`src/rtl/branch_outcome_predictor.sv`:
```
// Branch resolve and predict unit: picks the actual outcome from the comparator flags,
// trains a direct-mapped table of 2-bit counters, and raises a registered redirect on mispredict.
module branch_outcome_predictor #(
    parameter int BHT_ENTRIES = 16
) (
    input  logic        clk,
    input  logic        rst_n,
    input  logic [31:0] fetch_pc,
    output logic        pred_taken,
    input  logic        resolve_valid,
    input  logic [31:0] resolve_pc,
    input  logic [2:0]  funct3,
    input  logic        beq,
    input  logic        bne,
    input  logic        blt,
    input  logic        bge,
    input  logic        bltu,
    input  logic        bgeu,
    input  logic        pred_in,
    input  logic [31:0] target_pc,
    output logic        redirect,
    output logic [31:0] redirect_pc,
    output logic        illegal_br,
    output logic [31:0] branch_count,
    output logic [31:0] mispredict_count
);

    localparam int IDX_W = $clog2(BHT_ENTRIES);

    localparam logic [1:0] CNT_RESET = 2'b01;

    // resolve_valid is a single-cycle qualifier with no back-pressure: every resolve input is
    // sampled at the rising edge only when resolve_valid=1 and is don't-care otherwise.

    logic [1:0]       r_bht [BHT_ENTRIES];
    logic             r_redirect;
    logic [31:0]      r_redirect_pc;
    logic             r_illegal_br;
    logic [31:0]      r_branch_count;
    logic [31:0]      r_mispredict_count;

    logic [IDX_W-1:0] w_fetch_idx;
    logic [IDX_W-1:0] w_resolve_idx;
    logic             w_taken;
    logic             w_legal;
    logic             w_mispredict;
    logic [1:0]       w_cnt_cur;
    logic [1:0]       w_cnt_next;
    logic             w_unused;

    assign w_fetch_idx   = fetch_pc[IDX_W+1:2];
    assign w_resolve_idx = resolve_pc[IDX_W+1:2];

    // Ignored PC bits are collected so unused-signal lint stays quiet.
    assign w_unused = &{fetch_pc[31:IDX_W+2], fetch_pc[1:0],
                        resolve_pc[1:0]};

    assign pred_taken = r_bht[w_fetch_idx][1];

    always_comb begin
        w_taken = 1'b0;
        w_legal = 1'b1;
        case (funct3)
            3'b000:  w_taken = beq;
            3'b001:  w_taken = bne;
            3'b100:  w_taken = blt;
            3'b101:  w_taken = bge;
            3'b110:  w_taken = bltu;
            3'b111:  w_taken = bgeu;
            default: w_legal = 1'b0;
        endcase
    end

    assign w_mispredict = w_taken ^ pred_in;
    assign w_cnt_cur    = r_bht[w_resolve_idx];

    always_comb begin
        w_cnt_next = w_cnt_cur;
        if (w_taken) begin
            if (w_cnt_cur != 2'b11) begin
                w_cnt_next = w_cnt_cur + 2'b01;
            end
        end else begin
            if (w_cnt_cur != 2'b00) begin
                w_cnt_next = w_cnt_cur - 2'b01;
            end
        end
    end

    always_ff @(posedge clk or negedge rst_n) begin
        if (!rst_n) begin
            for (int i = 0; i < BHT_ENTRIES; i++) begin
                r_bht[i] <= CNT_RESET;
            end
        end else if (resolve_valid && w_legal) begin
            r_bht[w_resolve_idx] <= w_cnt_next;
        end
    end

    always_ff @(posedge clk or negedge rst_n) begin
        if (!rst_n) begin
            r_redirect         <= 1'b0;
            r_redirect_pc      <= 32'h0;
            r_illegal_br       <= 1'b0;
            r_branch_count     <= 32'h0;
            r_mispredict_count <= 32'h0;
        end else if (resolve_valid && w_legal) begin
            r_redirect   <= w_mispredict;
            r_illegal_br <= 1'b0;
            if (r_branch_count != 32'hFFFF_FFFF) begin
                r_branch_count <= r_branch_count + 32'd1;
            end
            if (w_mispredict) begin
                r_redirect_pc <= w_taken ? target_pc : (resolve_pc + 32'd4);
                if (r_mispredict_count != 32'hFFFF_FFFF) begin
                    r_mispredict_count <= r_mispredict_count + 32'd1;
                end
            end
        end else if (resolve_valid) begin
            r_redirect   <= 1'b0;
            r_illegal_br <= 1'b1;
        end else begin
            r_redirect   <= 1'b0;
            r_illegal_br <= 1'b0;
        end
    end

    assign redirect         = r_redirect;
    assign redirect_pc      = r_redirect_pc;
    assign illegal_br       = r_illegal_br;
    assign branch_count     = r_branch_count;
    assign mispredict_count = r_mispredict_count;

endmodule

```
`config.mk`:
```
export PLATFORM = ihp-sg13g2
export DESIGN_NAME = branch_outcome_predictor
export DESIGN_NICKNAME = d
export VERILOG_FILES = /design/src/rtl/branch_outcome_predictor.sv
export SDC_FILE = /design/constraint.sdc
export NUM_CORES = 1
export LEC_CHECK = 0
export ABC_AREA = 1
export BUFFER_PORTS_ARGS = -buffer_cell sg13g2_buf_2
export CAP_MARGIN = 20
export CORE_AREA = 18 18 194 197
export DETAILED_ROUTE_END_ITERATION = 10
export DIE_AREA = 0 0 212 215
export PLACE_DENSITY = 0.71
export SLEW_MARGIN = 20
export SYNTH_ARGS = -nofsm -noshare
export SYNTH_HDL_FRONTEND = slang
export SYNTH_SLANG_ARGS = --single-unit
```
`constraint.sdc`:
```
create_clock -name clk -period 3.47 [get_ports clk]
set_input_delay 1.041 -clock clk [delete_from_list [all_inputs] [get_ports clk]]
set_output_delay 1.041 -clock clk [all_outputs]
set_load 0.01 [all_outputs]
```
# ---- Word-level counts from Yosys, hierarchy flattened
# Cells that the tools add are included.
dict set report classes {
  addsub 5
  n_shift 0
  n_mul 0
  n_reduce_logical 8
  n_div 0
  mux 18
  n_eq_ne 8
  bitwise 3
  magnitude_cmp 3
}
# operator count
set ops {}
lappend ops {{$add A32 B1 Y32 const B} 2}
lappend ops {{$ne A32 B32 Y1 const B} 2}
lappend ops {{$add A32 B3 Y32 const B} 1}
lappend ops {{$bwmux W32} 1}
lappend ops {{$mux W32} 1}
lappend ops {{$bmux W2 S4} 2}
lappend ops {{$mux W2} 8}
lappend ops {{$eq A3 B3 Y1 const B} 4}
lappend ops {{$ge A5 B5 Y1 const B} 2}
lappend ops {{$not A4 Y5} 2}
lappend ops {{$demux W2 S4} 1}
lappend ops {{$pmux W1 S6} 1}
lappend ops {{$reduce_or A6 Y1} 1}
lappend ops {{$lt A5 B1 Y1 const B} 1}
lappend ops {{$mux W1} 4}
lappend ops {{$reduce_and A2 Y1} 2}
lappend ops {{$eq A3 B1 Y1 const B} 1}
lappend ops {{$logic_not A3 Y1} 1}
lappend ops {{$reduce_and A3 Y1} 1}
lappend ops {{$add A2 B1 Y2 const B} 1}
lappend ops {{$logic_and A1 B1 Y1} 2}
lappend ops {{$ne A2 B2 Y1 const B} 1}
lappend ops {{$reduce_bool A2 Y1} 1}
lappend ops {{$sub A2 B1 Y2 const B} 1}
lappend ops {{$xor A1 B1 Y1} 1}
dict set report totals {
  elab_cells 66
  mem_count 0
  mem_bits_ro 0
  register_bits 130
  output_inout_bits 99
  latchBits 0
  inputBits 109
  ram_bits 0
}

# ---- Depth between registers and ports, before layout
# Gate-level depths: netlist of run 1.
dict set report logic_depth {
  depth_word 8
  depth_mapped 24
  depth_no_buf 23
}

# ---- Least setup slack after synthesis of run 1
# No wires, ideal clock.
dict set report synth_path {
  path_kind {in2reg}
  start {input resolve_pc[3]}
  end {register r_redirect_pc[30] (netlist: redirect_pc[30])}
  arrival_ns 2.962
  setup_time_ns 0.123
  n_path_buf 0
  path_slack_ns 0.385
  cell_stages 17
  required_ns 3.347
  path_cell_list {nand2_2 nor2_2 nand4_1 nor3_2 nand4_1 nor3_2 nand4_1 nor3_2 nand2_2 nor2b_2 nand3_1 nor3_2 nand2_1 nand2_1 nand3_1 nand2b_1 o21ai_1}
}
dict set report synth_between {
  elab_chain_cells 2
}
# item line_no
set synth_lines {}
lappend synth_lines {{start, declared} 11} ;# input logic [31:0] resolve_pc,
lappend synth_lines {{$add A32 B3 Y32} 114} ;# r_redirect_pc <= w_taken ? target_pc : (resolve_pc + 32'd4);
lappend synth_lines {{$mux W32} 114}
lappend synth_lines {{end signal, assigned} 114}
lappend synth_lines {{end, declared} 37} ;# logic [31:0] r_redirect_pc;
# No other way between the ends.
# A chain may end at the register's enable or synchronous reset.

# ---- Final worst setup path of run 1
dict set report layout_path {
  start {input resolve_pc[2]}
  end {register r_redirect_pc[30] (netlist: redirect_pc[30])}
}
# Same word-level chain as after synthesis.

==> summary.md, run 1 <==
| Metric | Value |
|---|---|
| Area grow syn2layout | `27.6%` |
| WL Metal2 | `14600 um` |
| Synth cell types | `30` |
| Failing checks | `fanout limit` |
| Gr ovfl total | `0` |
| Initial Util | `0.390` |
| Nets | `1176` |
| Die width | `212 um` |
| CP max FO | `5` |
| Post-CTS setup buffer count | `0` |
| Inserted Clock Buffers | `49` |
| Drt via density | `5.68` |
| Data arrival, critical path | `3.27 ns` |
| CORE AREA | `31200 um2` |
| Pwr Total | `4.92 mW` |
| Sequential power share | `0.497` |
| Syn nets | `912` |
| Pin count of the biggest net entering global routing | `17` |
| Final Setup Violations | `0` |
| Worst vdd rail ir drop | `7620 uV` |
| H-tree levels | `5` |
| Post-CTS Hold Buffers | `0` |
| Fin. Hold Viols | `0` |
| Die height | `215 um` |
| RSZ-0062 raised after global routing | `false` |
| Worst skew pair latency | `0.36 ns` |
| CTS sink cnt | `130` |
| Ant. Diodes | `0` |
| Yosys reg bits | `130` |
| Drt initial violations | `269` |
| Synthesis Warnings | `1` |
| CP Launch Type | `input pin` |
| Commonest cells after routing, fill and taps aside | `buf_2 (179), dfrbpq_1 (130), nand2_1 (125), inv_1 (102), nor2_1 (80)` |
| First-pass GRT wire length | `40600 um` |
| Layout cell share with drive strength beyond 1 | `0.228` |
| Vias | `6064` |
| Worst-path cell chain | `buf_2, nand2_2, nor2_2, nand4_1, nor3_2, nand4_1, nor3_2, nand4_1, nor3_2, nand2_2, nor2b_2, nand3_1, nor3_2, nand2_1, nand2_1, nand3_1, nand2b_1, o21ai_1` |
| Tap Count | `0` |
| I/O pins | `208` |
| Final count of pins violating max slew | `0` |
| Sequential area share after synthesis | `0.523` |
| Most common cell after layout, fill and taps aside | `buf_2` |
| Metal3 wire len | `11300 um` |
| Initial antenna violation count | `0` |
| Mapped cell area | `12200 um2` |
| Period utilization | `0.874` |
| Post-Synthesis Cells | `803` |
| Routed WL per cell | `24.9 um` |
| Routed wl Metal4 | `726 um` |
| GRT Util Overall | `0.0769` |
| Worst min-delay path class | `reg -> reg` |
| First drt pass iteration count | `4` |
| Static leakage | `1080 nW` |
| Max-fanout violation count | `1` |
| Syn_area_per_cell | `15.2 um2` |
| Clock Skew | `0.00553 ns` |
| Slew headroom | `0.888` |
| Post-CTS sizing | `0` |
| Final setup TNS | `0 ns` |
| Crit path top cell by count | `nor3_2` |
| Sw Ratio | `0.197` |
| Worst Setup End Kind | `flop` |
| Die ar. | `45600 um2` |
| Final worst path period need | `3.03 ns` |
| PD cells | `316 nW/um2` |
| Synth top area share | `0.523` |
| Synth area leaders | `dfrbpq_1 (52%), nand2_1 (7.4%), xnor2_1 (5.5%)` |
| Antenna Nets Post-Route | `0` |
| CTS clk-pin slew, worst paths | `0.02 ns` |
| # port buffers | `179` |
| Worst Setup Path Type | `in -> reg` |
| Slowest-stage cell, CP | `nor3_2` |
| Detailed Route WL | `26600 um` |
| Area leader, netlist | `dfrbpq_1` |
| Routability Congestion | `0.496` |
| Hpwl dp | `21300 um` |
| Pint | `3.95 mW` |
| Core Rows | `47` |
| Clock power share | `0.388` |
| Final core utilization | `0.498` |
| Worst EP required | `3.71 ns` |
| FMAX | `0.330 GHz` |
| Psw | `0.971 mW` |
| CTS tree | `done` |
| Vias in the first global route | `6223` |
| Max stage delay on crit path | `0.23 ns` |
| CTS Root Cell | `buf_8` |
| Post-route DRC violation count | `0` |
| Max clock buf depth | `3` |
| Slew @ Worst Pin | `0.281 ns` |
| MaxCap Viol Count | `0` |
| Outcome | `finished, violations left` |
| Combinational power share | `0.115` |
-- registers in the layout, indices dropped and copies added, names as in the netlist --
name / cells
illegal_br: 1
r_bht: 32
redirect: 1
mispredict_count: 32
redirect_pc: 32
branch_count: 32
-- worst paths after layout --
path | from | cells after the start | endpoint | slack, ns
max | resolve_pc[2] | 18 | redirect_pc[30] | 0.44
max in group asynchronous | rst_n | 4 | branch_count[22] | 1.74
min in group asynchronous | rst_n | 1 | redirect_pc[25] | 0.92
min reg2reg | branch_count[6] | 1 | branch_count[6] | 0.28
min | branch_count[6] | 1 | branch_count[6] | 0.28
max reg2reg | mispredict_count[0] | 24 | mispredict_count[17] | 0.46
-- cell families (layout without fill, tap and decap cells) --
group | count (synthesis) | in the layout | synth area share
AND/OR/NAND/NOR | 316 | 316 | 0.214
AO/OA/AOI/OAI | 175 | 175 | 0.136
flip-flops | 130 | 130 | 0.523
buffers and inverters | 128 | 392 | 0.0628
XOR/XNOR | 54 | 54 | 0.0643
-- cells in the mapped netlist --
cell and instances:
buf_4 1, nand3_1 24, a21oi_1 72, o21ai_1 71, a21o_1 5, nor4_2 1, dfrbpq_1 130, and2_1 2
nand3b_1 3, nor3_2 5, and3_1 2, nand4_1 10, nor2_1 80, buf_1 19, nand2b_1 22, a221oi_1 1
xor2_1 8, xnor2_1 46, a22oi_1 26, buf_2 6, or4_1 1, nand2_2 4, nor2b_2 1, nor4_1 4
nor2b_1 13, inv_1 100, inv_2 2, nor3_1 17, nand2_1 125, nor2_2 2
-- stage by stage --
stage          hold slack [ns]  worst slack (ns)  cells  area [um2]
2_1_floorplan            0.268             0.385    803       12200
3_3_place_gp             0.273             0.183   1016       14000
3_5_place_dp             0.281            0.0952   1016       14000
4_1_cts                  0.288             0.382   1067       15600
5_1_grt                  0.293            0.0621   1067       15600
6_report                 0.284             0.437   1067       15600
-- critical path, delay by kind of cell --
family | cells | cell delay, ns
buf+inv | 1 | 0.09
compound gates | 1 | 0.05
simple gates | 16 | 2.10
-- power groups by stage --
| stage | clock [mW] | sequential (mW) | combinational, mW |
|---|---|---|---|
| 6_report | 1.91 | 2.45 | 0.564 |
| 3_5_place_dp | 0 | 2.46 | 0.569 |
| 5_1_grt | 2.01 | 2.47 | 0.630 |
| 2_1_floorplan | 0 | 2.47 | 0.264 |
| 4_1_cts | 1.93 | 2.45 | 0.572 |
| 3_3_place_gp | 0 | 2.45 | 0.559 |
-- cell type report --
cell class / instances / area (um2)
inverter: 102 / 559
clock buffer: 49 / 1500
sequential: 130 / 6370
clock inverter: 2 / 10.9
timing repair buffer: 239 / 2060
fill: 1790 / 15700
multi-input combinational: 545 / 5050
-- routing by layer --
| metal | part of all wire | GRT usage | vias to the layer above |
|---|---|---|---|
| Metal2 | 0.55 | 0.199 | 2693 |
| Metal3 | 0.42 | 0.118 | 112 |
| Metal1 | - | - | 3255 |
| Metal5 | 0.00030 | 0 | - |
| Metal4 | 0.027 | 0.000494 | 4 |
Note: power is estimated with default switching activity, not from simulation.
==> run 2, diff against run 1 <==
==> constraint.sdc (replaced) <==
create_clock -name clk -period 3.47 [get_ports clk]
set_input_delay 0.694 -clock clk [delete_from_list [all_inputs] [get_ports clk]]
set_output_delay 0.694 -clock clk [all_outputs]
set_load 0.01 [all_outputs]
==> summary.md, run 2 (synthesis results as in run 1) <==
| Metric | Value |
|---|---|
| CTS tree | `done` |
| Vias in the first global route | `6153 (-1.1%)` |
| Final count of pins violating max slew | `0 (unchanged)` |
| First-pass GRT wire length | `41500 um (+2.1%)` |
| Data arrival, critical path | `3.16 ns (-0.11 ns)` |
| Pin count of the biggest net entering global routing | `17 (unchanged)` |
| R2R Path End | `mispredict_count[2]` |
| Core Rows | `47 (unchanged)` |
| Worst skew pair latency | `0.36 ns (about the same)` |
| CP Launch Type | `flop` |
| Hold path start | `mispredict_count[10]` |
| Reg-to-Reg Start | `mispredict_count[0]` |
| # port buffers | `179 (unchanged)` |
| Clock Skew | `0.00527 ns (-0.000255 ns)` |
| Pwr Total | `4.93 mW (+0.13%)` |
| Most common cell after layout, fill and taps aside | `buf_2` |
| Final setup TNS | `0 ns (unchanged)` |
| Post-CTS setup buffer count | `0 (unchanged)` |
| I/O pins | `208 (unchanged)` |
| CTS clk-pin slew, worst paths | `0.02 ns (about the same)` |
| Routed WL per cell | `25.6 um (+2.6%)` |
| Worst Setup Path Type | `reg -> reg` |
| Nets | `1172 (-0.34%)` |
| Static leakage | `1080 nW (-0.55%)` |
| Drt initial violations | `308 (+14%)` |
| Die ar. | `45600 um2 (unchanged)` |
| CORE AREA | `31200 um2 (unchanged)` |
| RSZ-0062 raised after global routing | `false` |
| Worst min-delay path class | `reg -> reg` |
| Worst-path cell chain | `nand2_1, nor2_1, nand2_1, nor2b_1, nand2_1, nor2_1, nand2_1, nor2_1, nand2_1, nor2b_1, nand2_1, nor3_1, nand2_1, nor4_1, inv_1, nor2b_1, nand2_1, nor2_1, nand4_1, nand2_2, buf_1, buf_1, nor2_1, xnor2_1` |
| Slew headroom | `0.849 (-0.0392)` |
| CP Depth | `24 (+6)` |
| Post-CTS sizing | `0 (unchanged)` |
| Max clock buf depth | `3 (unchanged)` |
| Post-Place Cell Area | `14000 um2 (-0.21%)` |
| Ant. Diodes | `0 (unchanged)` |
| Fin. Hold Viols | `0 (unchanged)` |
| Outcome | `finished, violations left` |
| Routability Congestion | `0.503 (+1.4%)` |
| Worst EP required | `3.72 ns (about the same)` |
| Final worst slack | `0.553 ns (+0.116 ns)` |
| FILL cells | `1826 (+2.0%)` |
| CTS sink cnt | `130 (unchanged)` |
| First drt pass iteration count | `4 (unchanged)` |
| Buf/Inv on CP | `3 (+2)` |
| Worst Setup End Kind | `flop` |
| FMAX | `0.343 GHz (+4.0%)` |
| Final Setup Violations | `0 (unchanged)` |
| Commonest cells after routing, fill and taps aside | `buf_2 (179), dfrbpq_1 (130), nand2_1 (125), inv_1 (102), nor2_1 (80)` |
| MaxCap Viol Count | `0 (unchanged)` |
| Initial Util | `0.390 (unchanged)` |
| Worst vdd rail ir drop | `3540 uV (-54%)` |
| R2r setup slk | `0.55 ns (+0.09 ns)` |
| Area grow syn2layout | `27.4%` |
| PD cells | `317 nW/um2 (+0.32%)` |
| Detailed Route WL | `27200 um (+2.2%)` |
| Metal3 wire len | `11500 um (+1.7%)` |
| Routed wl Metal4 | `598 um (-18%)` |
| Max-fanout violation count | `1 (unchanged)` |
| GRT Util Overall | `0.0786 (+0.00172)` |
| Antenna Nets Post-Route | `0 (unchanged)` |
| Worst reg-to-reg path cell count | `24 (unchanged)` |
| Crit path top cell by count | `nand2_1` |
| Final worst path period need | `2.92 ns (-0.116 ns)` |
| Vias | `6051 (-0.21%)` |
| Failing checks | `fanout limit` |
| Initial antenna violation count | `0 (unchanged)` |
| Inserted Clock Buffers | `49 (unchanged)` |
| Hpwl dp | `21600 um (+1.1%)` |
| Gr ovfl total | `0 (unchanged)` |
| Pre-CTS WS | `0.251 ns (+0.156 ns)` |
| Slowest-stage cell, CP | `dfrbpq_1` |
| Period utilization | `0.841 (-0.0333)` |
| Layout cell share with drive strength beyond 1 | `0.229 (+0.000857)` |
| Die height | `215 um (unchanged)` |
| Drt via density | `5.69 (+0.16%)` |
| Layout Cells excl Fill | `1063 (-0.37%)` |
| Max stage delay on crit path | `0.23 ns (about the same)` |
| CP max FO | `8 (+3)` |
| Post-route DRC violation count | `0 (unchanged)` |
| Slew @ Worst Pin | `0.380 ns (+0.0984 ns)` |
| Top Metal Used | `Metal4` |
| Hold EP | `mispredict_count[10]` |
| CP delay by family, top | `simple AND/OR/NAND/NOR gates` |
| Post-CTS Hold Buffers | `0 (unchanged)` |
| WL Metal2 | `15100 um (+3.6%)` |
| H-tree levels | `5 (unchanged)` |
| Tap Count | `0 (unchanged)` |
| Die width | `212 um (unchanged)` |
| Placed Cells | `1012 (-0.39%)` |
| Hold path cells | `1 (unchanged)` |
| Final instance area | `15500 um2 (-0.19%)` |
| CTS Root Cell | `buf_8` |
run 2: cell types whose count changed in the layout (fill, tap and decap cells not counted), sizes merged:
cell | previous run | this run
buf | 288 | 284
run 2: final cells by class:
| type | count | area (um2) | area share |
|---|---|---|---|
| multi-input combinational | 545 | 5050 | 0.325 |
| sequential | 130 | 6370 | 0.410 |
| clock inverter | 2 | 10.9 | 0.000701 |
| clock buffer | 49 | 1500 | 0.0969 |
| timing repair buffer | 235 | 2030 | 0.131 |
| inverter | 102 | 559 | 0.0360 |
run 2: metal layers:
metal,up-vias,GRT usage
Metal5,-,0
Metal4,0,0
Metal3,101,0.119
Metal2,2696,0.206
Metal1,3254,-
run 2: how the worst max path moves through the flow:
stage                                     end                start  slack (ns)
after floorplan               redirect_pc[30]        resolve_pc[3]        0.73
after global routing         branch_count[12]      branch_count[0]        0.11
after detailed placement      redirect_pc[30]        resolve_pc[5]        0.25
after global placement        redirect_pc[30]        resolve_pc[4]        0.36
after CTS                 mispredict_count[2]  mispredict_count[0]        0.52
final                     mispredict_count[2]  mispredict_count[0]        0.55
run 2: metrics by stage:
step,util,hold slack (ns)
floorplan,-,0.268
global placement,0.449,0.277
detailed placement,0.449,0.281
CTS,0.497,0.286
global route,0.497,0.291
finish,0.497,0.281
run 2: report_power, final:
part	internal [mW]	switching (mW)
combinational	0.248	0.318
clock	1.36	0.546
sequential	2.33	0.114
total	3.95	0.978
==> run 3, diff against run 2 <==
Settings changed: ABC_AREA 1 to 0, CORE_AREA 18 18 194 197 to 18 18 197 200, DIE_AREA 0 0 212 215 to 0 0 215 218, PLACE_DENSITY 0.71 to 0.72.
Clock period 3.47 ns to 2.4 ns, I/O delays scaled along.
==> summary.md, run 3 <==
| Metric | Value |
|---|---|
| Outcome | `finished, violations left` |
| Failing checks | `fanout limit` |
| Layout cell share with drive strength beyond 1 | `0.260 (+0.0313)` |
| Period utilization | `0.747` |
| I/O pins | `208 (unchanged)` |
| Post-synth top cells | `dfrbpq_1 (130), nand2_1 (84), xnor2_1 (58)` |
| Synth top area share | `0.508 (-0.0152)` |
| Final instance area | `15700 um2 (+1.0%)` |
| Max clock buf depth | `3 (unchanged)` |
| Fin. Hold Viols | `0 (unchanged)` |
| MaxCap Viol Count | `0 (unchanged)` |
| Most common cell in the netlist | `dfrbpq_1` |
| Vias | `5555 (-8.2%)` |
| Die ar. | `46900 um2 (+2.8%)` |
| Final count of pins violating max slew | `0 (unchanged)` |
| Final core utilization | `0.494 (-0.00299)` |
| Drt via density | `5.97 (+4.8%)` |
| Drt initial violations | `272 (-12%)` |
| Worst Setup End Kind | `flop` |
| Routed WL per cell | `28.7 um (+12%)` |
| Post-Place Cell Area | `14200 um2 (+1.1%)` |
| GRT Util Overall | `0.0758 (-0.00279)` |
| Synth area leaders | `dfrbpq_1 (51%), xnor2_1 (6.7%), nand2_1 (4.9%)` |
| Nets | `1040 (-11%)` |
| First drt pass iteration count | `4 (unchanged)` |
| Initial antenna violation count | `0 (unchanged)` |
| Pin count of the biggest net entering global routing | `17 (unchanged)` |
| Sequential area share after synthesis | `0.508 (-0.0152)` |
| Core Rows | `47 (unchanged)` |
| Static leakage | `1120 nW (+3.9%)` |
| CTS clk-pin slew, worst paths | `0.02 ns (about the same)` |
| # port buffers | `179 (unchanged)` |
| Die height | `218 um (+1.4%)` |
| Inserted Clock Buffers | `49 (unchanged)` |
| Clock power share | `0.373 (-0.015)` |
| Worst skew pair latency | `0.37 ns (about the same)` |
| Max-fanout violation count | `1 (unchanged)` |
| Pint | `6.00 mW (+52%)` |
| Post-Synthesis Cells | `678 (-16%)` |
| Synth cell types | `36 (+20%)` |
| Gr ovfl total | `0 (unchanged)` |
| Mapped cell area | `12500 um2 (+3.0%)` |
| Syn nets | `787 (-14%)` |
| Post-route DRC violation count | `0 (unchanged)` |
| Data arrival, critical path | `2.04 ns (-1.12 ns)` |
| Syn_area_per_cell | `18.5 um2 (+22%)` |
| Yosys reg bits | `130 (unchanged)` |
| CP Launch Type | `input pin` |
| RSZ-0062 raised after global routing | `false` |
| Hold path cells | `2 (+1)` |
| Detailed Route WL | `26700 um (-1.8%)` |
| Slew headroom | `0.840 (-0.00823)` |
| Vias in the first global route | `5835 (-5.2%)` |
| Slew @ Worst Pin | `0.400 ns (+0.0206 ns)` |
| Top FF cell, synth | `dfrbpq_1` |
| Die width | `215 um (+1.4%)` |
| Worst reg-to-reg path cell count | `7 (-71%)` |
| CORE AREA | `31700 um2 (+1.6%)` |
| Most common cell after layout, fill and taps aside | `buf_2` |
| Area leader, netlist | `dfrbpq_1` |
| Hpwl dp | `21100 um (-2.3%)` |
| CTS tree | `done` |
| Initial Util | `0.396 (+0.00514)` |
| Worst EP required | `2.65 ns (-1.07 ns)` |
| Tap Count | `0 (unchanged)` |
| Worst min-delay path class | `reg -> reg` |
| Antenna Nets Post-Route | `0 (unchanged)` |
| Area grow syn2layout | `25.0%` |
| Sequential power share | `0.500 (+0.003)` |
| Clock Skew | `0.00882 ns (+0.00355 ns)` |
| Combinational power share | `0.127 (+0.012)` |
| Worst Setup Path Type | `in -> reg` |
| Psw | `1.49 mW (+52%)` |
| Final worst path period need | `1.79 ns` |
| Sw Ratio | `0.199 (+0.000350)` |
| Post-CTS setup buffer count | `0 (unchanged)` |
| PD cells | `477 nW/um2 (+50%)` |
| FMAX | `0.558 GHz` |
| Synthesis Warnings | `1 (unchanged)` |
| H-tree levels | `5 (unchanged)` |
| CTS Root Cell | `buf_8` |
| Commonest cells after routing, fill and taps aside | `buf_2 (187), dfrbpq_1 (130), nand2_1 (84), xnor2_1 (58)` |
| Worst vdd rail ir drop | `7450 uV (+110%)` |
| Post-CTS sizing | `0 (unchanged)` |
| Ant. Diodes | `0 (unchanged)` |
| CP max FO | `8 (unchanged)` |
| CTS sink cnt | `130 (unchanged)` |
| Final setup TNS | `0 ns (unchanged)` |
| Post-CTS Hold Buffers | `0 (unchanged)` |
| Routability Congestion | `0.509 (+1.2%)` |
| Final Setup Violations | `0 (unchanged)` |
| First-pass GRT wire length | `40500 um (-2.3%)` |
[run 3: changes by cell type in the layout (fill, tap and decap cells not counted), moves of 16 or more]
cell     change
a22oi_1     -23
nand3_1     +16
inv_1       -76
nand2_1     -41
o21ai_1     -18
a21oi_1     -51
nor2_1      -43
xor2_1      +24
mux2_1      +29
[run 3: critical path, stage by stage]
cell	delay, ns
buf_2	0.07
mux4_1	0.27
xnor2_1	0.11
a22oi_1	0.33
nand2b_1	0.23
buf_2	0.15
buf_2	0.09
buf_1	0.14
buf_1	0.10
o21ai_1	0.05
[run 3: layout make-up]
class | count | area [um2]
inverters | 24 | 131
fillers | 1767 | 16000
flip-flops and latches | 130 | 6370
multi-input cells | 486 | 5590
repair buffers | 240 | 2080
clock inverters | 2 | 10.9
clock buffers | 49 | 1500
[run 3: power groups by stage]
| stage | Combinational (mW) | Sequential (mW) | Clock [mW] |
|---|---|---|---|
| floorplan | 0.504 | 3.76 | 0 |
| global placement | 0.940 | 3.76 | 0 |
| detailed placement | 0.956 | 3.77 | 0 |
| CTS | 0.959 | 3.75 | 2.82 |
| global route | 1.04 | 3.79 | 2.95 |
| finish | 0.951 | 3.74 | 2.79 |
[run 3: layer usage]
layer,wire length [um],track usage,up-vias
Metal1,-,-,2970
Metal2,14400,0.186,2514
Metal3,11900,0.122,71
Metal4,482,0.00101,0
Metal5,0,0,-
[run 3: logic make-up after synthesis]
logic type             count (synthesis)  synth area share
AND/OR/NAND/NOR                      271             0.195
flip-flops                           130             0.508
multiplexers                          43            0.0845
AO/OA/AOI/OAI                         82            0.0615
buffers and inverters                 62            0.0471
XOR/XNOR                              90             0.104
[run 3: final timing paths]
path | start | to | slack [ns]
setup / recovery | funct3[0] | redirect_pc[9] | 0.61
setup reg to reg | branch_count[1] | branch_count[24] | 0.62
max in group asynchronous | rst_n | mispredict_count[20] | 1.34
min in group asynchronous | rst_n | r_bht[22] | 0.38
hold / removal | redirect_pc[6] | redirect_pc[6] | 0.28
hold reg to reg | redirect_pc[6] | redirect_pc[6] | 0.28
[run 3: per-stage QoR]
stage                     hold slack (ns)  setup slack (ns)  power [mW]  std cells
after detailed placement            0.275             0.224        4.72        880
after global routing                0.289             0.432        7.77        931
final                               0.280             0.607        7.48        931
after global placement              0.272             0.359        4.70        879
after floorplan                     0.262             0.742        4.27        678
after CTS                           0.282             0.622        7.53        931
